[config.mk]
export PLATFORM = ihp-sg13g2
export DESIGN_NAME = sampler_capture_ctrl
export DESIGN_NICKNAME = d
export VERILOG_FILES = /design/src/rtl/sampler_capture_ctrl.sv
export SDC_FILE = /design/constraint.sdc
export NUM_CORES = 1
export LEC_CHECK = 0
export BUFFER_PORTS_ARGS = -buffer_cell sg13g2_buf_2
export CORE_MARGIN = 20
export CORE_UTILIZATION = 45
export DETAILED_ROUTE_END_ITERATION = 10
export MAX_ROUTING_LAYER = Metal4
export PLACE_DENSITY = 0.73
export REMOVE_ABC_BUFFERS = 1
export SYNTH_ARGS = -nofsm -noshare
export SYNTH_HDL_FRONTEND = slang
export SYNTH_SLANG_ARGS = --single-unit
[constraint.sdc]
create_clock -name clk -period 1.9 [get_ports clk]
set_input_delay 0.19 -clock clk [delete_from_list [all_inputs] [get_ports clk]]
set_output_delay 0.19 -clock clk [all_outputs]
set_load 0.01 [all_outputs]
[src/rtl/sampler_capture_ctrl.sv]
// sampler_capture_ctrl: run sequencer that arms a capture, clears the sampler, waits for a masked trigger, captures and drains
//   clk, rst            clock and synchronous active-high reset
//   i_start, i_abort    one-cycle run start / stop pulses
//   i_trig_mask/value   masked pattern compared against i_s every cycle while armed
//   i_post_count        strobes captured after the trigger, 0 runs until abort/overflow
//   i_s                 synchronized channel data
//   i_sample_strobe     sampler strobe, already gated by o_sampler_enable
//   i_pipeline_busy     serializer/compressor still emitting
//   i_overflow          sampler output overflow
//   o_sampler_enable    strober enable
//   o_sampler_clear     one-cycle pipeline/timer clear
//   o_state             FSM state code
//   o_triggered, o_done, o_ovf_stop   sticky run status flags
//   o_sample_count      strobes counted since the trigger
module sampler_capture_ctrl #(
    parameter int W     = 16,
    parameter int CNT_W = 32,
    parameter int DRAIN = 4
) (
    input  logic             clk,
    input  logic             rst,
    input  logic             i_start,
    input  logic             i_abort,
    input  logic [W-1:0]     i_trig_mask,
    input  logic [W-1:0]     i_trig_value,
    input  logic [CNT_W-1:0] i_post_count,
    input  logic [W-1:0]     i_s,
    input  logic             i_sample_strobe,
    input  logic             i_pipeline_busy,
    input  logic             i_overflow,
    output logic             o_sampler_enable,
    output logic             o_sampler_clear,
    output logic [2:0]       o_state,
    output logic             o_triggered,
    output logic             o_done,
    output logic             o_ovf_stop,
    output logic [CNT_W-1:0] o_sample_count
);
    typedef enum logic [2:0] {
        S_IDLE    = 3'd0,
        S_CLEAR   = 3'd1,
        S_ARMED   = 3'd2,
        S_CAPTURE = 3'd3,
        S_DRAIN   = 3'd4,
        S_DONE    = 3'd5
    } state_t;

    localparam int IW = $clog2(DRAIN + 1);

    state_t           r_state;
    logic             r_en;
    logic             r_clr;
    logic             r_trig;
    logic             r_done;
    logic             r_ovf;
    logic [CNT_W-1:0] r_count;
    logic [IW-1:0]    r_idle;
    logic             w_match;
    logic             w_last;

    assign w_match = ((i_s ^ i_trig_value) & i_trig_mask) == '0;
    // the strobe that brings the count up to post_count ends the capture on the same edge
    assign w_last  = i_sample_strobe && (i_post_count != '0) && (r_count == i_post_count - CNT_W'(1));

    always_ff @(posedge clk) begin
        if (rst) begin
            r_state <= S_IDLE;
            r_en    <= 1'b0;
            r_clr   <= 1'b0;
            r_trig  <= 1'b0;
            r_done  <= 1'b0;
            r_ovf   <= 1'b0;
            r_count <= '0;
            r_idle  <= '0;
        end else begin
            r_clr <= 1'b0;
            case (r_state)
                S_IDLE, S_DONE: begin
                    if (!i_abort && i_start) begin
                        r_state <= S_CLEAR;
                        r_clr   <= 1'b1;
                        r_trig  <= 1'b0;
                        r_done  <= 1'b0;
                        r_ovf   <= 1'b0;
                        r_count <= '0;
                    end
                end
                S_CLEAR: r_state <= i_abort ? S_IDLE : S_ARMED;
                S_ARMED: begin
                    if (i_abort) begin
                        r_state <= S_IDLE;
                    end else if (w_match) begin
                        r_state <= S_CAPTURE;
                        r_trig  <= 1'b1;
                        r_en    <= 1'b1;
                    end
                end
                S_CAPTURE: begin
                    // a strobe arriving with abort/overflow was already taken by the strober, so it still counts
                    if (i_sample_strobe) r_count <= r_count + CNT_W'(1);
                    r_idle <= '0;
                    if (i_abort || i_overflow || w_last) begin
                        r_state <= S_DRAIN;
                        r_en    <= 1'b0;
                    end
                    if (!i_abort && i_overflow) r_ovf <= 1'b1;
                end
                S_DRAIN: begin
                    r_idle <= i_pipeline_busy ? '0 : r_idle + IW'(1);
                    if (!i_pipeline_busy && r_idle == IW'(DRAIN - 1)) begin
                        r_state <= S_DONE;
                        r_done  <= 1'b1;
                    end
                end
                default: begin
                    r_state <= S_IDLE;
                    r_en    <= 1'b0;
                end
            endcase
        end
    end

    assign o_sampler_enable = r_en;
    assign o_sampler_clear  = r_clr;
    assign o_state          = r_state;
    assign o_triggered      = r_trig;
    assign o_done           = r_done;
    assign o_ovf_stop       = r_ovf;
    assign o_sample_count   = r_count;
endmodule

# Word-level counts from Yosys, hierarchy flattened
# Cells that the tools add are included.
[word_totals]
in_bits = 87
output_inout_bits = 40
register_bits = 43
[classes]
n_eq_ne = 15
bitwise_logic = 4
addsub = 3
mux = 23
n_reduce_logical = 25
[ops]
columns = ["operator", "count"]
rows = [
  ["32-bit 2-to-1 mux", 2],
  ["32-bit case mux with 2 select lines", 1],
  ["32-bit by 1-bit adder with 32-bit output (second input constant)", 1],
  ["32-bit == test", 1],
  ["32-bit nonzero test", 1],
  ["32-bit by 1-bit subtractor with 32-bit output (second input constant)", 1],
  ["3-bit 2-to-1 mux", 6],
  ["16-bit bitwise AND", 1],
  ["16-bit logical NOT", 1],
  ["16-bit bitwise XOR", 1],
  ["3-bit case mux with 5 select lines", 1],
  ["2-bit != test (second input constant)", 7],
  ["4-bit AND reduction", 3],
  ["3-bit by 2-bit == test with 1-bit output (second input constant)", 3],
  ["3-bit AND reduction", 3],
  ["2-bit nonzero test", 4],
  ["1-bit 2-to-1 mux", 7],
  ["3-bit == test (second input constant)", 2],
  ["1-bit case mux with 2 select lines", 3],
  ["3-bit case mux with 2 select lines", 1],
  ["1-bit logical AND", 5],
  ["2-bit OR reduction", 2],
  ["4-bit OR reduction", 1],
  ["3-bit by 1-bit adder with 3-bit output (second input constant)", 1],
  ["other kinds (8)", 11],
]

# Logic depth before layout (Yosys ltp)
# Gate-level depths: netlist of run 1.
[depth]
depth_word = 6
mapped_depth = 10

# Worst setup path after synthesis of run 1
# OpenSTA, ideal clock, no wires.
[synth_timing]
path_kind = "register to register"
start = "register r_count[2] (netlist: o_sample_count[2])"
end = "register r_count[31] (netlist: o_sample_count[31])"
arrival_time_ps = 1759
path_stages_with_launch = 11
path_slack_ps = 17
t_required_ps = 1776
path_buffers = 2
synth_period_minus_slack_ps = 1883
path_cell_list = "dfrbpq_1 > buf_8 > nand4_1 > nor4_2 > and4_1 > buf_4 > and4_2 > nand4_1 > nor4_2 > xnor2_1 > nor2_1"
[synth_via]
elab_chain_len = 3
[synth_rtl]
columns = ["item", "line", "text"]
rows = [
  ["start: declaration", "56", "logic [CNT_W-1:0] r_count;"],
  ["start signal: assignment", "100", "if (i_sample_strobe) r_count <= r_count + CNT_W'(1);"],
  ["32-bit by 1-bit adder with 32-bit output", "100", ""],
  ["32-bit 2-to-1 mux", "100", ""],
  ["32-bit case mux with 2 select lines", "77", "case (r_state)"],
]
# Every way passes these cells. The select of a mux whose other input is x is not followed.
# A chain may end at the register's enable or synchronous reset.

# Worst setup path after layout of run 1
[layout_timing]
start = "register r_count[5] (netlist: o_sample_count[5])"
end = "register r_count[31] (netlist: o_sample_count[31])"
# The elaborated chain is that of the path after synthesis.

==> impl_metrics.env, run 1 <==
export IMPL_grt_max_degree=9
export IMPL_crit_path_start_kind="flip-flop"
export IMPL_layout_drive_gt1_share=0.209
export IMPL_synth_seq_area_share=0.314
export IMPL_viasPerCell=5.92
export IMPL_drv_fanout=0
export IMPL_grt_overflow=0
export IMPL_n_tap_cell=0
export IMPL_finalInstanceArea_mm2=0.00842
export IMPL_worstHoldPathType="input pin to flip-flop"
export IMPL_htree_levels=3
export IMPL_whs_ps=137
export IMPL_synthCells=483
export IMPL_dieWidth_um=162
export IMPL_yosysTopAreaCell="dfrbpq_1"
export IMPL_core_mm2=0.0142
export IMPL_final_common_cell="buf_2"
export IMPL_reg2reg_depth=9
export IMPL_final_util=0.592
export IMPL_clkSinkCount=43
export IMPL_synth_area_per_cell_um2=13.9
export IMPL_p_leak_nw=391
export IMPL_ys_warn_count=1
export IMPL_hold_depth=2
export IMPL_hold_viol=0
export IMPL_grt_antenna_before_repair=0
export IMPL_fin_ws_ps=124
export IMPL_path_class="flip-flop to flip-flop"
export IMPL_mostFrequentLayoutCells="buf_2, buf_1, nor2_1, xor2_1"
export IMPL_crit_arrival_ps=1880
export IMPL_fin_crit_ps=1780
export IMPL_clock_fmax_mhz=563
export IMPL_finalSetupViolCount=0
export IMPL_grt_pass1_vias=4033
export IMPL_max_cap_violations=0
export IMPL_yosysUniqueCellTypes=32
export IMPL_dp_final_hpwl_mm=14.5
export IMPL_design_die_area_mm2=0.0263
export IMPL_total_power_mw=1.91
export IMPL_synth_ff_type="dfrbpq_1"
export IMPL_r2r_setup_slack_ps=120
export IMPL_endpoint_kind="flip-flop"
export IMPL_clkTransAtPathRegs_ps=50
export IMPL_totalWireLength_mm=17.2
export IMPL_diodes=0
export IMPL_r2r_end="o_sample_count[31]$_SDFFE_PP0P_"
export IMPL_hold_buffers=0
export IMPL_numCtsBuffers=9
export IMPL_fin_skew_ps=3.76
export IMPL_crit_start="o_sample_count[5]$_SDFFE_PP0P_"
export IMPL_wl_per_cell_um=24.8
export IMPL_ys_ff_latch=43
export IMPL_dr_pass1_iters=4
export IMPL_rsz0062_at_grt="false"
export IMPL_vias=4103
export IMPL_initial_core_util=0.471
export IMPL_gp_congestion=0.710
export IMPL_nets=777
export IMPL_endpoint="o_sample_count[31]$_SDFFE_PP0P_"
export IMPL_dpl_cell_area_mm2=0.00823
export IMPL_min_period_over_period=0.935
export IMPL_drtAntennaViolNets=0
export IMPL_placementRows=31
export IMPL_synth_area_mm2=0.00671
export IMPL_cp_max_fo=5
export IMPL_io_pins=127
export IMPL_drc_errors=0
export IMPL_power_density_mw_per_mm2=226
export IMPL_critPathRequiredTime_ps=2010
export IMPL_grtUsageTotal=0.120
export IMPL_port_buffers=126
export IMPL_reg2reg_from="o_sample_count[5]$_SDFFE_PP0P_"
export IMPL_synth_area_leaders="dfrbpq_1, xor2_1, nor2_1, a21oi_1, nand4_1"
export IMPL_yosys_area_top_type_share=0.314
export IMPL_initialDrtViolationCount=276
export IMPL_die_h_um=162
export IMPL_cts_tree="done"
export IMPL_area_growth_pct=25.6
export IMPL_tightest_slew_ps=321
export IMPL_relSlewSlack=0.872
export IMPL_grt_pass1_wl_mm=26.3
export IMPL_dp_slack_ps=-108
export IMPL_cts_root_buf="buf_4"
export IMPL_clk_latency_ps=230
export IMPL_cts_path_max_buffers=2
export IMPL_status="finished clean"
export IMPL_vdd_drop_max_mv=2.90
export IMPL_final_max_slew_violation_count=0
[per-stage QoR]
stage	std cells	TNS, ps
final	693	0
after global routing	693	0
after CTS	689	0
after detailed placement	675	-366
after global placement	675	-239
after floorplan	496	0
[synth_stat cells, types with 6 or more instances]
cell,n
buf_1,21
nor3_1,24
nand4_1,27
o21ai_1,30
nand2b_1,6
nand2_1,26
dfrbpq_1,43
or3_1,9
xnor2_1,20
buf_8,6
nor2b_1,8
xor2_1,44
inv_1,18
nor2_1,49
nor4_1,16
or4_1,10
nand3b_1,12
and2_1,13
a21o_1,7
and4_1,6
a22oi_1,12
a21oi_1,34
nand3_1,18
[power by group]
group	internal [mW]	switching (mW)
registers	1.23	0.00501
clock network	0.182	0.219
logic	0.126	0.146
total	1.54	0.370
[critical path: stages, from the launching register on]
cell and delay [ps]:
dfrbpq_1 240, nand4_1 200, nor4_2 200, and4_1 250, and4_2 230, nand4_1 150, buf_2 130, nor4_2 100
xnor2_1 110, nor2_1 40
[worst min path at each step]
stage | to | slack [ps] | from
2_1_floorplan | o_done$_SDFFE_PP0P_ | 240 | rst
3_3_place_gp | o_ovf_stop$_SDFFE_PP0P_ | 270 | o_ovf_stop$_SDFFE_PP0P_
3_5_place_dp | o_ovf_stop$_SDFFE_PP0P_ | 280 | o_ovf_stop$_SDFFE_PP0P_
4_1_cts | o_triggered$_SDFFE_PP0P_ | 140 | rst
5_1_grt | o_triggered$_SDFFE_PP0P_ | 130 | rst
6_report | o_triggered$_SDFFE_PP0P_ | 140 | rst
[logic make-up (layout without fill, tap and decap cells)]
group,count (synthesis),count (layout),synth area share
muxes,5,5,0.0135
and+or+nand+nor,237,237,0.345
xor gates and xnor gates,64,64,0.139
DFF,43,43,0.314
buffers and inverters,47,215,0.0620
other,1,43,0.00108
AOI/OAI and AO/OA,86,86,0.126
[registers in the layout, indices dropped and copies added (netlist names)]
| register | flops |
|---|---|
| o_sampler_enable | 1 |
| o_done | 1 |
| o_sampler_clear | 1 |
| o_state | 3 |
| o_sample_count | 32 |
| r_idle | 3 |
| o_triggered | 1 |
| o_ovf_stop | 1 |
[routing by layer]
layer	vias to the layer above	GRT usage	routed length [um]
Metal3	138	0.125	7050
Metal1	2132	-	-
Metal2	1833	0.234	9380
Metal5	-	-	0
Metal4	0	0	727
[what timing repair did]
item                       in CTS  in global routing
setup endpoints to repair       0                  6
resized for setup               0                  1
setup buffers                   0                  4
[area by class of cell]
type | instances | area [um^2]
clock buffers | 9 | 131
clock inverters | 5 | 27.2
fillers | 836 | 5810
inverters | 18 | 98.0
multi-input cells | 392 | 4180
flip-flops and latches | 43 | 2110
tie cells | 43 | 312
repair buffers | 183 | 1570
No activity file was read; power rests on OpenSTA's default activity.
==> inputs of run 2 (changes only) <==
Settings changed: CORE_ASPECT_RATIO set to 0.9.
==> run 2 against run 1 <==
Sequential share of layout area up 0.11 points. Register-to-register slack better by 40 ps. Flip-flop and latch count unchanged. Worst hold slack better by 7.2 ps. Routed wire length up 0.54%. Combinational power up 3%. Final cell count down 1.3%. Clock-buffer cell count unchanged. Critical endpoint is now o_sample_count[30]$_SDFFE_PP0P_.
==> impl_metrics.env, run 2 (synthesis results as in run 1) <==
export IMPL_finalSetupViolCount=0
export IMPL_numPlacedInstances=669
export IMPL_nets=768
export IMPL_relSlewSlack=0.857
export IMPL_initial_core_util=0.477
export IMPL_drv_fanout=0
export IMPL_power_density_mw_per_mm2=228
export IMPL_crit_start="o_sample_count[0]$_SDFFE_PP0P_"
export IMPL_vdd_drop_max_mv=2.18
export IMPL_reg2reg_depth=9
export IMPL_numCtsBuffers=9
export IMPL_status="finished clean"
export IMPL_clkTransAtPathRegs_ps=50
export IMPL_grt_pass1_wl_mm=26.2
export IMPL_worstPathCellList="nand2_1 -> nor4_2 -> and4_1 -> and4_2 -> nand4_1 -> buf_4 -> nor4_1 -> a21oi_1 -> a21oi_1"
export IMPL_critPathBufInv=1
export IMPL_largest_register_ffs=32
export IMPL_critical_path_max_stage_delay_ps=270
export IMPL_cts_root_buf="buf_4"
export IMPL_crit_arrival_ps=1850
export IMPL_max_cap_violations=0
export IMPL_fin_ws_ps=160
export IMPL_design_die_area_mm2=0.0263
export IMPL_path_class="flip-flop to flip-flop"
export IMPL_drc_errors=0
export IMPL_placementRows=29
export IMPL_port_buffers=126
export IMPL_clk_latency_ps=230
export IMPL_cp_max_fo=7
export IMPL_tns_ps=0
export IMPL_tightest_slew_ps=358
export IMPL_critical_path_top_delay_family="simple AND/OR/NAND/NOR gates"
export IMPL_htree_levels=3
export IMPL_cts_tree="done"
export IMPL_totalWireLength_mm=17.2
export IMPL_fin_skew_ps=4.85
export IMPL_cpMostUsedCell="a21oi_1"
export IMPL_min_period_over_period=0.916
export IMPL_hold_buffers=0
export IMPL_wl_metal4_um=623
export IMPL_critPathRequiredTime_ps=2010
export IMPL_dp_slack_ps=-68.6
export IMPL_drtAntennaViolNets=0
export IMPL_wl_metal2_mm=9.63
export IMPL_n_tap_cell=0
export IMPL_cts_path_max_buffers=2
export IMPL_mostFrequentLayoutCells="buf_2, nor2_1, xor2_1, buf_1"
export IMPL_grt_antenna_before_repair=0
export IMPL_hold_depth=3
export IMPL_hp_start="i_overflow"
export IMPL_diodes=0
export IMPL_hold_viol=0
export IMPL_seqCellArea_mm2=0.00211
export IMPL_vias=4060
export IMPL_fin_crit_ps=1740
export IMPL_p_leak_nw=382
export IMPL_die_h_um=156
export IMPL_viasPerCell=5.94
export IMPL_num_fill_cells=816
export IMPL_final_max_slew_violation_count=0
export IMPL_layout_drive_gt1_share=0.212
export IMPL_path_depth=9
export IMPL_initialDrtViolationCount=274
export IMPL_final_cells=684
export IMPL_clock_fmax_mhz=575
export IMPL_dr_pass1_iters=4
export IMPL_grt_max_degree=9
export IMPL_area_growth_pct=25.1
export IMPL_grtUsageTotal=0.121
export IMPL_grt_pass1_vias=4006
export IMPL_multiInputGateArea_mm2=0.00419
export IMPL_io_pins=127
export IMPL_core_mm2=0.0140
export IMPL_whs_ps=144
export IMPL_dieWidth_um=169
export IMPL_grt_overflow=0
export IMPL_wl_per_cell_um=25.2
export IMPL_final_common_cell="buf_2"
export IMPL_rsz0062_at_grt="false"
export IMPL_clkSinkCount=43
export IMPL_reg2reg_from="o_sample_count[0]$_SDFFE_PP0P_"
export IMPL_crit_path_top_delay_cell="dfrbpq_1"
export IMPL_worstHoldPathType="input pin to flip-flop"
export IMPL_crit_path_start_kind="flip-flop"
export IMPL_endpoint_kind="flip-flop"
export IMPL_dp_final_hpwl_mm=14.5
export IMPL_wl_metal3_mm=6.99
export IMPL_gp_congestion=0.655
-- run 2: cell count changes in the layout (fill, tap and decap cells not counted), sizes merged --
cell / previous run / this run
buf: 192 / 183
-- run 2: repair_timing --
item | 4_1_cts | 5_1_grt
setup buffers | 0 | 1
gates resized for setup | 0 | 2
endpoints found under the setup margin | 0 | 5
-- run 2: report_power, final --
part           switching [mW]  internal, mW  total (mW)
clock network           0.218         0.182       0.400
logic                   0.153         0.126       0.279
registers             0.00298          1.23        1.23
-- run 2: layer usage --
metal | track usage | share of wire | vias up
Metal4 | 0.000880 | 0.036 | 0
Metal5 | - | 0 | -
Metal1 | - | - | 2120
Metal3 | 0.128 | 0.41 | 111
Metal2 | 0.231 | 0.56 | 1829
-- run 2: cell type report --
type | instances | share of cell area
clock buffer | 9 | 0.0156
clock inverter | 5 | 0.00324
inverter | 18 | 0.0117
multi-input combinational | 392 | 0.500
sequential | 43 | 0.251
tie | 43 | 0.0372
timing repair buffer | 174 | 0.181
-- run 2: metrics by stage --
step / power (mW) / utilization / area (um^2)
after floorplan: 1.38 / - / 6690
after global placement: 1.51 / 0.583 / 8200
after detailed placement: 1.52 / 0.583 / 8200
after CTS: 1.92 / 0.595 / 8360
after global routing: 1.98 / 0.597 / 8390
final: 1.91 / 0.597 / 8390
-- run 2: final timing paths --
kind / to / slack (ps)
min reg2reg: o_ovf_stop$_SDFFE_PP0P_ / 290
max reg2reg: o_sample_count[30]$_SDFFE_PP0P_ / 160
min: o_ovf_stop$_SDFFE_PP0P_ / 140
max: o_sample_count[30]$_SDFFE_PP0P_ / 160
-- run 2: worst register-to-register path, stage by stage, from the launching register on --
cell	delay, ps
dfrbpq_1	270
nand2_1	160
nor4_2	250
and4_1	210
and4_2	220
nand4_1	130
buf_4	120
nor4_1	130
a21oi_1	70
a21oi_1	70
==> inputs of run 3 (changes only) <==
Settings changed: CORE_MARGIN 20 to 17, CORE_UTILIZATION 45 to 49, PLACE_DENSITY 0.73 to 0.79.
==> run 3 against run 2 <==
Combinational power is 3% lower. Flip-flop and latch count stayed put. Final cell count is 0.44% higher. Largest cell class unchanged. Sequential share of layout area is 0.087 points lower. Clock-buffer cell count stayed put. Die area is 13% lower. Core utilization is 5.0 points higher. First-iteration DRC count is 20% lower. Routed wire length is 4.5% lower. Sequential power hardly changed.
==> impl_metrics.env, run 3 (synthesis results as in run 1) <==
export IMPL_r2r_setup_slack_ps=190
export IMPL_clkTransAtPathRegs_ps=40
export IMPL_dpl_cell_area_mm2=0.00821
export IMPL_status="finished clean"
export IMPL_cts_root_buf="buf_4"
export IMPL_power_density_mw_per_mm2=225
export IMPL_final_cells=687
export IMPL_core_mm2=0.0130
export IMPL_numCtsBuffers=9
export IMPL_grt_overflow=0
export IMPL_grt_max_degree=9
export IMPL_p_int_mw=1.53
export IMPL_crit_path_top_delay_cell="or4_1"
export IMPL_reg2reg_from="o_sample_count[2]$_SDFFE_PP0P_"
export IMPL_crit_arrival_ps=1850
export IMPL_hold_viol=0
export IMPL_diodes=0
export IMPL_power_frac_seq=0.652
export IMPL_port_buffers=126
export IMPL_clock_fmax_mhz=565
export IMPL_wl_metal4_um=702
export IMPL_cts_tree="done"
export IMPL_critPathRequiredTime_ps=1980
export IMPL_worstHoldPathType="input pin to flip-flop"
export IMPL_wl_metal3_mm=6.97
export IMPL_clkPwrFrac=0.205
export IMPL_drc_errors=0
export IMPL_relSlewSlack=0.873
export IMPL_grt_antenna_before_repair=0
export IMPL_layout_drive_gt1_share=0.213
export IMPL_cts_path_max_buffers=2
export IMPL_p_leak_nw=321
export IMPL_crit_path_start_kind="input pin"
export IMPL_power_switching_mw=0.358
export IMPL_tightest_slew_ps=318
export IMPL_wl_per_cell_um=24.0
export IMPL_endpoint_kind="flip-flop"
export IMPL_top_layer="Metal4"
export IMPL_rsz0062_at_grt="false"
export IMPL_crit_start="i_post_count[0]"
export IMPL_finalSetupViolCount=0
export IMPL_vias=4065
export IMPL_gp_congestion=0.735
export IMPL_dieWidth_um=157
export IMPL_critical_path_max_stage_delay_ps=280
export IMPL_viasPerCell=5.92
export IMPL_fin_ws_ps=129
export IMPL_dr_pass1_iters=4
export IMPL_mostFrequentLayoutCells="buf_2, nor2_1, buf_1, xor2_1"
export IMPL_nets=771
export IMPL_clkSinkCount=43
export IMPL_path_class="input pin to flip-flop"
export IMPL_placementRows=28
export IMPL_hp_start="rst"
export IMPL_dp_final_hpwl_mm=13.8
export IMPL_min_period_over_period=0.932
export IMPL_pwr_share_comb=0.143
export IMPL_critical_path_top_delay_family="simple AND/OR/NAND/NOR gates"
export IMPL_critPathBufInv=4
export IMPL_final_common_cell="buf_2"
export IMPL_largest_register_ffs=32
export IMPL_drv_fanout=0
export IMPL_final_max_slew_violation_count=0
export IMPL_cp_max_fo=5
export IMPL_grt_pass1_vias=4032
export IMPL_fin_crit_ps=1770
export IMPL_vdd_drop_max_mv=4.46
export IMPL_max_cap_violations=0
export IMPL_clk_latency_ps=230
export IMPL_design_die_area_mm2=0.0228
export IMPL_grt_pass1_wl_mm=25.7
export IMPL_totalWireLength_mm=16.5
export IMPL_numPlacedInstances=670
export IMPL_wl_metal2_mm=8.81
export IMPL_n_tap_cell=0
export IMPL_drtAntennaViolNets=0
export IMPL_io_pins=127
export IMPL_die_h_um=145
export IMPL_fin_skew_ps=4.67
export IMPL_p_sw_frac=0.189
export IMPL_initialDrtViolationCount=220
export IMPL_grtUsageTotal=0.131
export IMPL_worstPathCellList="buf_2 -> buf_1 -> or4_1 -> nor4_1 -> buf_1 -> nand2_1 -> nand4_1 -> nand4_1 -> nor4_1 -> buf_1 -> nand4_1 -> a221oi_1"
export IMPL_htree_levels=3
export IMPL_tns_ps=0
export IMPL_finalInstanceArea_mm2=0.00842
export IMPL_initial_core_util=0.516
export IMPL_area_growth_pct=25.5
export IMPL_dp_slack_ps=-123
==> run 3: per-stage QoR <==
| step | hold slack [ps] | utilization | total power [mW] |
|---|---|---|---|
| detailed placement | 279 | 0.631 | 1.52 |
| finish | 141 | 0.647 | 1.89 |
| floorplan | 243 | - | 1.38 |
| global route | 127 | 0.647 | 1.97 |
| CTS | 128 | 0.643 | 1.90 |
| global placement | 273 | 0.631 | 1.50 |
==> run 3: cell type report <==
class / instances / area [um^2]
clock buffer: 9 / 131
clock inverter: 5 / 27.2
fill: 699 / 4590
inverter: 18 / 98.0
multi-input combinational: 392 / 4190
sequential: 43 / 2110
tie: 43 / 312
timing repair buffer: 177 / 1550
==> run 3: path summary, 6_finish.rpt <==
path                                                        end  depth (start not counted)
worst max-delay path              o_sampler_enable$_SDFFE_PP0P_                         12
worst min-delay path                    o_state[0]$_SDFFE_PP0P_                          2
worst max register to register  o_sample_count[30]$_SDFFE_PP0P_                          9
worst min register to register          o_ovf_stop$_SDFFE_PP0P_                          2
==> run 3: metal layers <==
metal | global-route usage | up-vias
Metal1 | - | 2116
Metal2 | 0.243 | 1794
Metal5 | - | -
Metal4 | 0.00154 | 0
Metal3 | 0.145 | 155
==> run 3: timing repair <==
| item | 4_1_cts | 5_1_grt |
|---|---|---|
| resized for setup | 0 | 2 |
| setup endpoints to repair | 0 | 5 |
| hold buffers | 0 | 0 |
| setup buffers | 0 | 3 |
==> run 3: power groups by stage <==
stage / registers (mW) / clock network (mW) / logic, mW
after floorplan: 1.25 / 0 / 0.130
final: 1.23 / 0.388 / 0.271
after detailed placement: 1.25 / 0 / 0.266
after global routing: 1.23 / 0.445 / 0.298
after global placement: 1.25 / 0 / 0.255
after CTS: 1.23 / 0.403 / 0.267
